`config.mk`:
```
export PLATFORM = ihp-sg13g2
export DESIGN_NAME = dip_frame_ctrl
export DESIGN_NICKNAME = d
export VERILOG_FILES = /design/src/rtl/dip_frame_ctrl.sv
export SDC_FILE = /design/constraint.sdc
export NUM_CORES = 1
export LEC_CHECK = 0
export BUFFER_PORTS_ARGS = -buffer_cell sg13g2_buf_1
export CAP_MARGIN = 20
export CORE_UTILIZATION = 57
export DETAILED_ROUTE_END_ITERATION = 10
export PLACE_DENSITY = 0.83
export SLEW_MARGIN = 25
export SYNTH_ARGS = -nofsm -noshare
export SYNTH_HDL_FRONTEND = slang
export SYNTH_SLANG_ARGS = --single-unit
```
`constraint.sdc`:
```
create_clock -name clk -period 3 [get_ports clk]
set_clock_uncertainty 0.2 [all_clocks]
set_input_delay 0.15 -clock clk [delete_from_list [all_inputs] [get_ports clk]]
set_output_delay 0.15 -clock clk [all_outputs]
set_load 0.02 [all_outputs]
```
`src/rtl/dip_frame_ctrl.sv`:
```
// dip_frame_ctrl: frame sequencer gating camera pixels into a 3x3 DIP pipeline
// Ports: clk/rst_n; run, vsync, pix_valid, pix_data, cfg_mode, cfg_thresh in;
// dip_en/dip_data to window generator, pipe_clr, frame-stable mode_q/thresh_q,
// busy, frame_done/frame_err pulses, frame_cnt completed-frame counter.
module dip_frame_ctrl #(
  parameter int IMG_W     = 1024,
  parameter int IMG_H     = 768,
  parameter int DRAIN_CYC = 16
) (
  input  logic        clk,
  input  logic        rst_n,
  input  logic        run,
  input  logic        vsync,
  input  logic        pix_valid,
  input  logic [7:0]  pix_data,
  input  logic [1:0]  cfg_mode,
  input  logic [7:0]  cfg_thresh,
  output logic        dip_en,
  output logic [7:0]  dip_data,
  output logic        pipe_clr,
  output logic [1:0]  mode_q,
  output logic [7:0]  thresh_q,
  output logic        busy,
  output logic        frame_done,
  output logic        frame_err,
  output logic [15:0] frame_cnt
);
  localparam int CW = IMG_W > 1 ? $clog2(IMG_W) : 1;
  localparam int RW = IMG_H > 1 ? $clog2(IMG_H) : 1;
  localparam logic [CW-1:0] COL_LAST = CW'(IMG_W - 1);
  localparam logic [RW-1:0] ROW_LAST = RW'(IMG_H - 1);
  localparam logic [7:0]    DC_LOAD  = 8'(DRAIN_CYC - 1);
  typedef enum logic [2:0] {IDLE, ARM, ACTIVE, DRAIN, DONE} state_t;
  state_t state;
  logic vsync_d;
  logic [CW-1:0] col;
  logic [RW-1:0] row;
  logic [7:0] dcnt;
  logic vs_rise;
  logic last_pix;
  assign vs_rise  = vsync & ~vsync_d;
  assign last_pix = pix_valid && col == COL_LAST && row == ROW_LAST;
  always_ff @(posedge clk or negedge rst_n) begin
    if (!rst_n) begin
      state      <= IDLE;
      vsync_d    <= 1'b0;
      col        <= '0;
      row        <= '0;
      dcnt       <= '0;
      dip_en     <= 1'b0;
      dip_data   <= '0;
      pipe_clr   <= 1'b0;
      mode_q     <= '0;
      thresh_q   <= '0;
      busy       <= 1'b0;
      frame_done <= 1'b0;
      frame_err  <= 1'b0;
      frame_cnt  <= '0;
    end else begin
      vsync_d    <= vsync;
      dip_en     <= 1'b0;
      pipe_clr   <= 1'b0;
      frame_done <= 1'b0;
      frame_err  <= 1'b0;
      case (state)
        IDLE: state <= run ? ARM : IDLE;
        ARM: begin
          if (vs_rise) begin
            state    <= ACTIVE;
            busy     <= 1'b1;
            pipe_clr <= 1'b1;
            mode_q   <= cfg_mode;
            thresh_q <= cfg_thresh;
            col      <= '0;
            row      <= '0;
          end else if (!run) begin
            state <= IDLE;
          end
        end
        ACTIVE: begin
          // a new frame start wins over any pixel in the same cycle
          if (vs_rise) begin
            frame_err <= 1'b1;
            pipe_clr  <= 1'b1;
            mode_q    <= cfg_mode;
            thresh_q  <= cfg_thresh;
            col       <= '0;
            row       <= '0;
          end else if (pix_valid) begin
            dip_en   <= 1'b1;
            dip_data <= pix_data;
            if (last_pix) begin
              state <= DRAIN;
              dcnt  <= DC_LOAD;
              col   <= '0;
              row   <= '0;
            end else if (col == COL_LAST) begin
              col <= '0;
              row <= row + 1'b1;
            end else begin
              col <= col + 1'b1;
            end
          end
        end
        DRAIN: begin
          if (dcnt == 8'd0) begin
            state      <= DONE;
            busy       <= 1'b0;
            frame_done <= 1'b1;
            frame_cnt  <= frame_cnt + 16'd1;
          end else begin
            dcnt <= dcnt - 8'd1;
          end
        end
        DONE: state <= run ? ARM : IDLE;
        default: state <= IDLE;
      endcase
    end
  end
endmodule

```
`ihp-sg13g2_excerpts/config.mk`:
```
# Excerpt of ihp-sg13g2/config.mk
# The design's config.mk overrides what is set with ?=.
export DONT_USE_CELLS += \
sg13g2_lgcp_1 \
sg13g2_sighold \
sg13g2_slgcp_1 \
sg13g2_dfrbp_2
export MIN_ROUTING_LAYER    ?= Metal2
export MAX_ROUTING_LAYER    ?= Metal5
```
`ihp-sg13g2_excerpts/tech.lef`:
```
# Excerpt of ihp-sg13g2/lef/sg13g2_tech.lef
LAYER Metal1
  TYPE ROUTING ;
  DIRECTION HORIZONTAL ;
  PITCH 0.42 ;
  WIDTH 0.16 ;
END Metal1
LAYER Metal2
  TYPE ROUTING ;
  DIRECTION VERTICAL ;
  PITCH 0.48 ;
  WIDTH 0.20 ;
END Metal2
LAYER Metal3
  TYPE ROUTING ;
  DIRECTION HORIZONTAL ;
  PITCH 0.42 ;
  WIDTH 0.20 ;
END Metal3
LAYER Metal4
  TYPE ROUTING ;
  DIRECTION VERTICAL ;
  PITCH 0.48 ;
  WIDTH 0.20 ;
END Metal4
LAYER Metal5
  TYPE ROUTING ;
  DIRECTION HORIZONTAL ;
  PITCH 0.42 ;
  WIDTH 0.20 ;
END Metal5
# Excerpt of ihp-sg13g2/lef/sg13g2_stdcell.lef
SITE CoreSite
  CLASS CORE ;
  SIZE 0.48 BY 3.78 ;
END CoreSite
```
`ihp-sg13g2_excerpts/setRC.tcl`:
```
# Excerpt of ihp-sg13g2/setRC.tcl
# Resistance in kohm and capacitance in pF, per um of wire. Final timing uses extracted values instead.
set_layer_rc -layer Metal2 -resistance 2.53519E-03 -capacitance 1.69121E-04
set_layer_rc -layer Metal3 -resistance 1.54329E-03 -capacitance 1.82832E-04
set_layer_rc -layer Metal4 -resistance 6.31424E-04 -capacitance 1.66454E-04
set_layer_rc -layer Metal5 -resistance 6.84051E-04 -capacitance 8.57431E-05
set_wire_rc -signal -resistance 2.07259E-03 -capacitance 1.73072E-04
set_wire_rc -clock -resistance 2.48603E-03 -capacitance 1.44812E-04
```
`ihp-sg13g2_excerpts/cells.lib`:
```
/* Parts of the Liberty data used for synthesis and timing (excerpt, values as in the source). It
   holds, for a selection of cell families, the type with the most instances after synthesis. It
   also covers part of the worst setup path after synthesis. Delay tables are given for some arcs of
   that path, cut to the rows and columns near its slews and loads. Where several tables fit an
   arc's edges, the slowest sets its delay; tables that set no delay on this path are left out.
   Further tables are examples, with their first few index points only. Other cells, attributes and
   tables are omitted. */
/* ihp-sg13g2/lib/sg13g2_stdcell_typ_1p20V_25C.lib */
library (sg13g2_stdcell_typ_1p20V_25C) {
  delay_model : table_lookup;
  capacitive_load_unit (1,pf);
  leakage_power_unit : "1pW";
  time_unit : "1ns";
  voltage_unit : "1V";
  input_threshold_pct_fall : 50;
  input_threshold_pct_rise : 50;
  nom_temperature : 25;
  nom_voltage : 1.2;
  output_threshold_pct_fall : 50;
  output_threshold_pct_rise : 50;
  slew_lower_threshold_pct_fall : 20;
  slew_lower_threshold_pct_rise : 20;
  slew_upper_threshold_pct_fall : 80;
  slew_upper_threshold_pct_rise : 80;
  operating_conditions (sg13g2_stdcell_typ_1p20V_25C) {
    process : 1;
    temperature : 25;
    voltage : 1.2;
  }
  lu_table_template (TIMING_DELAY_7x7ds1) {
    variable_1 : input_net_transition;
    variable_2 : total_output_net_capacitance;
  }
  power_lut_template (passive_POWER_7x1ds1) {
    variable_1 : input_transition_time;
  }
  cell (sg13g2_and4_2) {
    area : 16.3296;
    pin (X) {
      direction : "output";
      function : "(A*B*C*D)";
      max_capacitance : 0.6;
      timing () {
        related_pin : "B";
        timing_sense : positive_unate;
        timing_type : combinational;
        cell_rise (TIMING_DELAY_7x7ds1) {
          index_1 ("0.174, 0.3294");
          index_2 ("0.001, 0.0468");
          values ( \
            "0.213057, 0.31363", \
            "0.255704, 0.359395" \
          );
        }
      }
    }
    pin (A) {
      direction : "input";
      capacitance : 0.00237367;
      rise_capacitance : 0.00236495;
      fall_capacitance : 0.0023824;
    }
    pin (B) {
      direction : "input";
      capacitance : 0.00249258;
      rise_capacitance : 0.00253172;
      fall_capacitance : 0.00245345;
    }
    pin (C) {
      direction : "input";
      capacitance : 0.00249039;
      rise_capacitance : 0.00253879;
      fall_capacitance : 0.00244199;
    }
    pin (D) {
      direction : "input";
      capacitance : 0.0024971;
      rise_capacitance : 0.00255491;
      fall_capacitance : 0.00243929;
    }
  }
  cell (sg13g2_buf_8) {
    area : 23.5872;
    pin (X) {
      direction : "output";
      function : "A";
      max_capacitance : 2.4;
      timing () {
        related_pin : "A";
        timing_sense : positive_unate;
        timing_type : combinational;
        cell_rise (TIMING_DELAY_7x7ds1) {
          index_1 ("0.0186, 0.0966");
          index_2 ("0.001, 0.1872, 0.312");
          values ( \
            "0.0558704, 0.128711, 0.172578", \
            "0.0936785, 0.167695, 0.211413" \
          );
        }
      }
    }
    pin (A) {
      direction : "input";
      capacitance : 0.00856578;
      rise_capacitance : 0.00870885;
      fall_capacitance : 0.00842272;
    }
  }
  cell (sg13g2_dfrbpq_1) {
    area : 48.9888;
    cell_leakage_power : 510.516;
    pin (Q) {
      direction : "output";
      function : "IQ";
      max_capacitance : 0.3;
      timing () {
        related_pin : "CLK";
        timing_sense : non_unate;
        timing_type : rising_edge;
        cell_rise (TIMING_DELAY_7x7ds1) {
          index_1 ("0.0186, 0.0966");
          index_2 ("0.001, 0.0234");
          values ( \
            "0.156312, 0.221556", \
            "0.193883, 0.259702" \
          );
        }
      }
    }
    pin (CLK) {
      direction : "input";
      capacitance : 0.00276968;
      rise_capacitance : 0.00296935;
      fall_capacitance : 0.00253673;
      internal_power () {
        rise_power (passive_POWER_7x1ds1) {
          index_1 ("0.0186, 0.0966");
          values ( \
            "0.0110468, 0.0106605" \
          );
        }
      }
    }
    pin (D) {
      direction : "input";
      capacitance : 0.00141962;
      rise_capacitance : 0.00140953;
      fall_capacitance : 0.00142972;
    }
    pin (RESET_B) {
      direction : "input";
      capacitance : 0.00508666;
      rise_capacitance : 0.00509659;
      fall_capacitance : 0.00507838;
    }
    ff (IQ,IQN) {
      clear : "RESET_B'";
      clocked_on : "CLK";
      next_state : "D";
    }
  }
  cell (sg13g2_nand3b_1) {
    area : 12.7008;
    pin (Y) {
      direction : "output";
      function : "!(!A_N*B*C)";
      max_capacitance : 0.3;
      timing () {
        related_pin : "C";
        timing_sense : negative_unate;
        timing_type : combinational;
        cell_fall (TIMING_DELAY_7x7ds1) {
          index_1 ("0.0186, 0.0966");
          index_2 ("0.001, 0.0234, 0.039");
          values ( \
            "0.0602347, 0.196311, 0.289526", \
            "0.0852217, 0.226951, 0.320666" \
          );
        }
      }
    }
    pin (A_N) {
      direction : "input";
      capacitance : 0.00222256;
      rise_capacitance : 0.00225252;
      fall_capacitance : 0.00219259;
    }
    pin (B) {
      direction : "input";
      capacitance : 0.00297309;
      rise_capacitance : 0.00307879;
      fall_capacitance : 0.00286738;
    }
    pin (C) {
      direction : "input";
      capacitance : 0.00298984;
      rise_capacitance : 0.00311115;
      fall_capacitance : 0.00286853;
    }
  }
  cell (sg13g2_nand4_1) {
    area : 10.8864;
    pin (Y) {
      direction : "output";
      function : "!(A*B*C*D)";
      max_capacitance : 0.3;
      timing () {
        related_pin : "D";
        timing_sense : negative_unate;
        timing_type : combinational;
        cell_fall (TIMING_DELAY_7x7ds1) {
          index_1 ("0.0186, 0.0966");
          index_2 ("0.001, 0.0234");
          values ( \
            "0.0829563, 0.26089", \
            "0.108794, 0.289985" \
          );
        }
      }
    }
    pin (A) {
      direction : "input";
      capacitance : 0.00287103;
      rise_capacitance : 0.00290247;
      fall_capacitance : 0.00283958;
    }
    pin (B) {
      direction : "input";
      capacitance : 0.00301034;
      rise_capacitance : 0.00310698;
      fall_capacitance : 0.00291369;
    }
    pin (C) {
      direction : "input";
      capacitance : 0.00302907;
      rise_capacitance : 0.00313842;
      fall_capacitance : 0.00291972;
    }
    pin (D) {
      direction : "input";
      capacitance : 0.00299934;
      rise_capacitance : 0.00312127;
      fall_capacitance : 0.00287742;
    }
  }
  cell (sg13g2_nor2_1) {
    area : 7.2576;
    cell_leakage_power : 82.9235;
    pin (Y) {
      direction : "output";
      function : "!(A+B)";
      max_capacitance : 0.3;
    }
    pin (A) {
      direction : "input";
      capacitance : 0.00304068;
      rise_capacitance : 0.00301218;
      fall_capacitance : 0.00306918;
    }
    pin (B) {
      direction : "input";
      capacitance : 0.00291906;
      rise_capacitance : 0.00299277;
      fall_capacitance : 0.00284534;
    }
  }
  cell (sg13g2_nor4_2) {
    area : 21.7728;
    pin (Y) {
      direction : "output";
      function : "!(A+B+C+D)";
      max_capacitance : 0.6;
      timing () {
        related_pin : "B";
        timing_sense : negative_unate;
        timing_type : combinational;
        cell_rise (TIMING_DELAY_7x7ds1) {
          index_1 ("0.0186, 0.0966");
          index_2 ("0.001, 0.0468");
          values ( \
            "0.106402, 0.381209", \
            "0.131772, 0.407908" \
          );
        }
      }
    }
    pin (A) {
      direction : "input";
      capacitance : 0.00575888;
      rise_capacitance : 0.00569235;
      fall_capacitance : 0.0058254;
    }
    pin (B) {
      direction : "input";
      capacitance : 0.00571716;
      rise_capacitance : 0.00569981;
      fall_capacitance : 0.0057345;
    }
    pin (C) {
      direction : "input";
      capacitance : 0.00567206;
      rise_capacitance : 0.00570015;
      fall_capacitance : 0.00564397;
    }
    pin (D) {
      direction : "input";
      capacitance : 0.00553397;
      rise_capacitance : 0.00571868;
      fall_capacitance : 0.00534926;
    }
  }
  cell (sg13g2_o21ai_1) {
    area : 9.072;
    cell_leakage_power : 126.64;
    pin (Y) {
      direction : "output";
      function : "!((A1+A2)*B1)";
      max_capacitance : 0.3;
    }
    pin (A1) {
      direction : "input";
      capacitance : 0.00337155;
      rise_capacitance : 0.00346418;
      fall_capacitance : 0.00327892;
    }
    pin (A2) {
      direction : "input";
      capacitance : 0.0033406;
      rise_capacitance : 0.00352754;
      fall_capacitance : 0.00315366;
    }
    pin (B1) {
      direction : "input";
      capacitance : 0.00320963;
      rise_capacitance : 0.00329962;
      fall_capacitance : 0.00311964;
    }
  }
  cell (sg13g2_xnor2_1) {
    area : 14.5152;
    pin (Y) {
      direction : "output";
      function : "!(A^B)";
      max_capacitance : 0.3;
      timing () {
        related_pin : "B";
        timing_sense : positive_unate;
        timing_type : combinational;
        when : "A";
        cell_fall (TIMING_DELAY_7x7ds1) {
          index_1 ("0.0966, 0.174, 0.3294");
          index_2 ("0.001, 0.0234");
          values ( \
            "0.103958, 0.197621", \
            "0.124748, 0.219568", \
            "0.154555, 0.252014" \
          );
        }
      }
    }
    pin (A) {
      direction : "input";
      capacitance : 0.00562179;
      rise_capacitance : 0.00565498;
      fall_capacitance : 0.0055886;
    }
    pin (B) {
      direction : "input";
      capacitance : 0.00508831;
      rise_capacitance : 0.00510961;
      fall_capacitance : 0.00506701;
    }
  }
}
```
# Word-level counts from Yosys, hierarchy flattened
# Index checks and enable logic that the tools add are counted.
# W data, S select, Z words.
dict set report totals {
  reg_bits 71
  input_bits 23
  out_inout_bits 39
  wordCells 88
}
dict set report classes {
  add_sub_neg 4
  eq_ne 15
  n_mux 35
  bitwise_logic 3
  reduce_logical 17
}
# cell count
set ops {}
lappend ops {{$mux W10} 9}
lappend ops {{$pmux W10 S2} 2}
lappend ops {{$mux W8} 4}
lappend ops {{$add A10 B1 Y10 const B} 2}
lappend ops {{$eq A10 B10 Y1 const B} 2}
lappend ops {{$mux W3} 6}
lappend ops {{$add A16 B1 Y16 const B} 1}
lappend ops {{$pmux W8 S2} 1}
lappend ops {{$ne A2 B2 Y1 const B} 6}
lappend ops {{$pmux W3 S4} 1}
lappend ops {{$mux W1} 11}
lappend ops {{$reduce_and A5 Y1} 2}
lappend ops {{$reduce_and A3 Y1} 3}
lappend ops {{$logic_not A8 Y1} 1}
lappend ops {{$sub A8 B1 Y8 const B} 1}
lappend ops {{$eq A3 B2 Y1 const B} 2}
lappend ops {{$ne A3 B3 Y1 const B} 2}
lappend ops {{$reduce_bool A2 Y1} 3}
lappend ops {{$ne A4 B4 Y1 const B} 1}
lappend ops {{$reduce_and A2 Y1} 2}
lappend ops {{$reduce_and A4 Y1} 1}
lappend ops {{$reduce_or A2 Y1} 2}
lappend ops {{$eq A3 B1 Y1 const B} 1}
lappend ops {{$eq A3 B3 Y1 const B} 1}
lappend ops {{other kinds (5)} 7}

# Longest topological paths before layout
dict set report logic_depth {
  word_depth 7
  mapped_depth 8
  ltp_nobuf 6
}

# Least setup slack after synthesis
# OpenSTA, ideal clock, no wires.
dict set report synth_path {
  kind {reg2reg}
  from {register state[0]}
  to {register frame_cnt[15]}
  setup_time_ns 0.124
  t_arrival_ns 1.171
  t_required_ns 2.676
  path_slack_ns 1.505
  path_stages_with_launch 8
  path_buffers 2
  synth_period_minus_slack_ns 1.495
  path_cell_list {dfrbpq_1 -> buf_8 -> nand3b_1 -> buf_4 -> nor4_2 -> and4_2 -> nand4_1 -> xnor2_1}
}
dict set report synth_between {
  elab_chain_cells 2
}
# element line
set synth_lines {}
lappend synth_lines {{start: declaration} 34} ;# state_t state;
lappend synth_lines {{start signal: assignment} 66} ;# IDLE: state <= run ? ARM : IDLE;
lappend synth_lines {{start signal: assignment} 115} ;# DONE: state <= run ? ARM : IDLE;
lappend synth_lines {{$eq A3 B2 Y1} 65} ;# case (state)
lappend synth_lines {{$reduce_and A2 Y1 (no line)} --}
lappend synth_lines {{end signal: assignment} 110} ;# frame_cnt <= frame_cnt + 16'd1;
lappend synth_lines {{end: declaration} 26} ;# output logic [15:0] frame_cnt
# Every way passes these cells.
# A chain may end at the register's enable or synchronous reset.

# Worst setup path after layout
dict set report layout_path {
  from {register col[0]}
  to {register state[0]}
}
dict set report layout_between {
  elab_chain_cells 5
}
# element line
set layout_lines {}
lappend layout_lines {{start: declaration} 36} ;# logic [CW-1:0] col;
lappend layout_lines {{start signal: assignment} 101} ;# col <= col + 1'b1;
lappend layout_lines {{$eq A10 B10 Y1} 42} ;# assign last_pix = pix_valid && col == COL_LAST && row == ROW_LAST;
lappend layout_lines {{$logic_and A1 B1 Y1 (2 in a row)} 42}
lappend layout_lines {{$ne A2 B2 Y1 (no line)} --}
lappend layout_lines {{$reduce_and A5 Y1 (no line)} --}
# Every way passes these cells.

# Cells and area after synthesis, for the excerpt's cell types
# lib_cell count area_um2
set synth_cell_usage {}
lappend synth_cell_usage {dfrbpq_1 71 3478.2}
lappend synth_cell_usage {o21ai_1 37 335.7}
lappend synth_cell_usage {nor2_1 23 166.9}
lappend synth_cell_usage {xnor2_1 13 188.7}
lappend synth_cell_usage {nand4_1 7 76.2}
lappend synth_cell_usage {nand3b_1 4 50.8}
lappend synth_cell_usage {nor4_2 2 43.5}
lappend synth_cell_usage {buf_8 1 23.6}
lappend synth_cell_usage {and4_2 1 16.3}
lappend synth_cell_usage {{types not in the excerpt (21)} 159 1654.7}
lappend synth_cell_usage {{all cells} 318 6034.6}

# Slew, load and delay along the worst setup path after synthesis
# OpenSTA, ideal clock, no wires.
dict set report synth_path_start {
  kind {reg2reg}
  launch_clk_at_ns 0.0000
}
# lib_cell pins edge_in_out input_transition_ns fanout load_pF cell_delay_ns
set synth_arcs {}
lappend synth_arcs {dfrbpq_1 CLK->Q rise->rise 0.0000 1 0.0087 0.1698}
lappend synth_arcs {buf_8 A->X rise->rise 0.0467 8 0.0272 0.0798}
lappend synth_arcs {nand3b_1 C->Y rise->fall 0.0283 1 0.0036 0.0789}
lappend synth_arcs {buf_4 A->X fall->fall 0.0667 6 0.0191 0.0982}
lappend synth_arcs {nor4_2 B->Y fall->rise 0.0311 7 0.0214 0.2332}
lappend synth_arcs {and4_2 B->X rise->rise 0.2398 5 0.0176 0.2681}
lappend synth_arcs {nand4_1 D->Y rise->fall 0.0740 1 0.0051 0.1340}
lappend synth_arcs {xnor2_1 B->Y fall->fall 0.1093 1 0.0014 0.1092}
dict set report synth_capture {
  t_arrival_ns 1.1711
  t_required_ns 2.6757
  path_slack_ns 1.5046
}

==> results.py <==
metrics = {
    "cts": {
        "ctsResizeCount": 0,
        "htree_num_levels": 4,
        "clkTransAtPathRegs_ns": 0.03,
        "root_buffer": "buf_4",
        "post-cts-setup-buffers": 0,
        "cts_buffer_depth": 2,
        "cts_tree": "built",
        "numCtsBuffers": 17,
        "cts_num_sinks": 71,
        "clock_latency_ns": 0.33,
    },
    "synth": {
        "synth_nets": 341,
        "synthTopCellsByArea": "dfrbpq_1 (58%), mux2_1 (5.7%), o21ai_1 (5.6%), nand3_1 (3.3%), xnor2_1 (3.1%)",
        "syn_area_sq_mm": 0.00603,
        "yosysWarnings": 1,
        "avgSynthCellArea_sq_um": 19.0,
        "synth_top_area_share": 0.576,
        "yosysSeqAreaShare": 0.576,
        "synth_cell_types": 30,
        "synth_seq_cells": 71,
        "synthFlopType": "dfrbpq_1",
        "netlist_instances": 318,
        "yosysTopAreaCell": "dfrbpq_1",
    },
    "run_status": {
        "violations": "fanout limit",
        "outcome": "finished, violations left",
    },
    "power_and_ir_drop": {
        "pwr_density_cell_mw_per_mm2": 389,
        "pwr-share-clk": 0.232,
        "internal-power_uw": 2190,
        "max-vdd-ir-drop_mv": 3.09,
        "netSwitchingPower_uw": 669,
        "pwr-share-comb": 0.194,
        "seqPwrFrac": 0.574,
        "swShare": 0.234,
        "p_leak_uw": 0.217,
    },
    "sta": {
        "worstMarginPinSlew_ns": 0.467,
        "max_freq_ghz": 0.505,
        "drv_fanout": 1,
        "final-hold-violation-count": 0,
        "period_share": 0.660,
        "maxSlewViolCount": 0,
        "max_slew_margin": 0.814,
        "fin_tns_setup_ns": 0,
        "finalSetupViolCount": 0,
        "rsz0062_at_grt": "no",
        "min_period_ns": 1.98,
        "layout_setup_ws_ns": 1.02,
    },
    "floorplanning": {
        "rows": 26,
        "die_h_microns": 138,
        "coreArea_sq_mm": 0.0100,
        "initial_core_util": 0.601,
        "die_area_sq_mm": 0.0190,
        "io_pins": 62,
        "num_tap_cells": 0,
        "die_x_microns": 138,
    },
    "global_routing": {
        "grt_overflow": 0,
        "grt_max_degree": 17,
        "grt_pass1_vias": 2694,
        "grt_pass1_wl_microns": 16900,
        "antenna_found_initial": 0,
        "grt_util_all_layers": 0.0775,
    },
    "setup_path": {
        "arrival_ns": 1.99,
        "worstPathRequired_ns": 3.01,
        "end_kind": "flop",
        "start_kind": "flop",
        "crit_fanout": 8,
        "critPathKind": "flop to flop",
    },
    "cells_and_area": {
        "nets": 456,
        "final_cell_mix": "buf_1 (83), dfrbpq_1 (71), o21ai_1 (37), nor2_1 (23), dlygate4sd3_1 (23)",
        "diodes": 0,
        "final_layout_size_suffix_gt1_frac": 0.0477,
        "design_area_sq_mm": 0.00735,
        "area_growth_pct": 21.8,
        "fill_cells": 434,
        "final_common_cell": "buf_1",
    },
    "drt": {
        "routed-wl-metal4_microns": 470,
        "drt_iter0_drc": 135,
        "dr_wl_metal3_microns": 4170,
        "vias": 2746,
        "postRouteAntennaNets": 0,
        "drc_errors": 0,
        "first_pass_iters": 4,
        "wl_metal2_microns": 5910,
        "wl_per_cell_microns": 24.0,
        "routed.top_layer": "Metal4",
        "drt-total-wl_microns": 10500,
        "viasPerCell": 6.24,
    },
    "placement": {
        "place_area_sq_mm": 0.00653,
        "place_ws_ns": 1.16,
        "hpwl_microns": 7460,
        "routabilityCongestion": 0.535,
        "io_buffers": 61,
    },
    "run": {
        "max_cap_viol_count": 0,
    },
    "worst_hold_path": {
        "worstHoldPathType": "flop to flop",
    },
}
==> through the flow <==
stage          hold WS, ns  utilization  std cells  total power [uW]
2_1_floorplan      -0.0178            -        318              2010
3_3_place_gp        0.0566        0.650        391              2150
3_5_place_dp        0.0628        0.650        391              2170
4_1_cts             0.0918        0.731        440              2870
5_1_grt             0.0740        0.731        440              2970
6_report            0.0927        0.731        440              2860
==> kinds of logic after synthesis <==
| group | count (synthesis) | synth area share |
|---|---|---|
| compound gates | 69 | 0.111 |
| flops | 71 | 0.576 |
| buf+inv | 23 | 0.0289 |
| simple gates | 119 | 0.186 |
| mux | 19 | 0.0571 |
| xor+xnor | 17 | 0.0409 |
==> final timing paths <==
check                         startpoint            end  slack, ns  cells past startpoint
hold / removal             frame_cnt[12]  frame_cnt[12]       0.09                      1
max in group asynchronous          rst_n    dip_data[2]       1.53                      5
setup / recovery                  col[0]       state[0]       1.02                      6
hold reg to reg            frame_cnt[12]  frame_cnt[12]       0.09                      1
min in group asynchronous          rst_n         col[9]       0.33                      2
setup reg to reg                  col[0]       state[0]       1.02                      6
==> metal layers <==
layer | vias to the layer above | GRT usage
Metal3 | 73 | 0.110
Metal2 | 1243 | 0.212
Metal1 | 1430 | -
Metal4 | 0 | 0.000728
Metal5 | - | 0
==> power groups by stage <==
stage,sequential [uW],combinational (uW),clock (uW)
after floorplan,1700,306,0
after global placement,1640,513,0
after detailed placement,1650,526,0
after CTS,1640,555,674
after global routing,1650,610,710
final,1640,554,662
==> worst max-delay path: stages, from the launching register on <==
cell,delay [ns]
dfrbpq_1,0.25
nand3_1,0.22
nor4_2,0.30
buf_1,0.19
nand3_1,0.19
o21ai_1,0.13
dlygate4sd3_1,0.39
==> synthesized netlist by cell type, types with 3 or more instances <==
master and count:
dfrbpq_1 71, o21ai_1 37, nor2_1 23, nand3_1 22, a21oi_1 19, mux2_1 19, nand2_1 18, inv_1 13
xnor2_1 13, a21o_1 10, nor3_1 10, buf_1 7, nand4_1 7, nor4_1 6, nor2b_1 5, and2_1 4
nand2b_1 4, nand3b_1 4, or3_1 4, xor2_1 4, or2_1 3
==> flip-flops by register name, summed over array words and instances (netlist names), 2 cells and up <==
name / count
frame_cnt: 16
col: 10
row: 10
dcnt: 8
dip_data: 8
thresh_q: 8
state: 3
mode_q: 2
==> cell type report <==
type | count | area (sq um) | share of cell area
clock inverters | 9 | 49.0 | 0.00667
inverters | 13 | 70.8 | 0.00963
multi-input cells | 224 | 2380 | 0.324
clock buffers | 17 | 392 | 0.0533
repair buffers | 106 | 978 | 0.133
flip-flops and latches | 71 | 3480 | 0.473
==> what timing repair did <==
| item | 4_1_cts | 5_1_grt |
|---|---|---|
| endpoints found under the setup margin | 0 | 0 |
| hold buffers | 23 | 0 |
| hold endpoints to repair | 28 | 0 |
(Power assumes the default switching activity.)
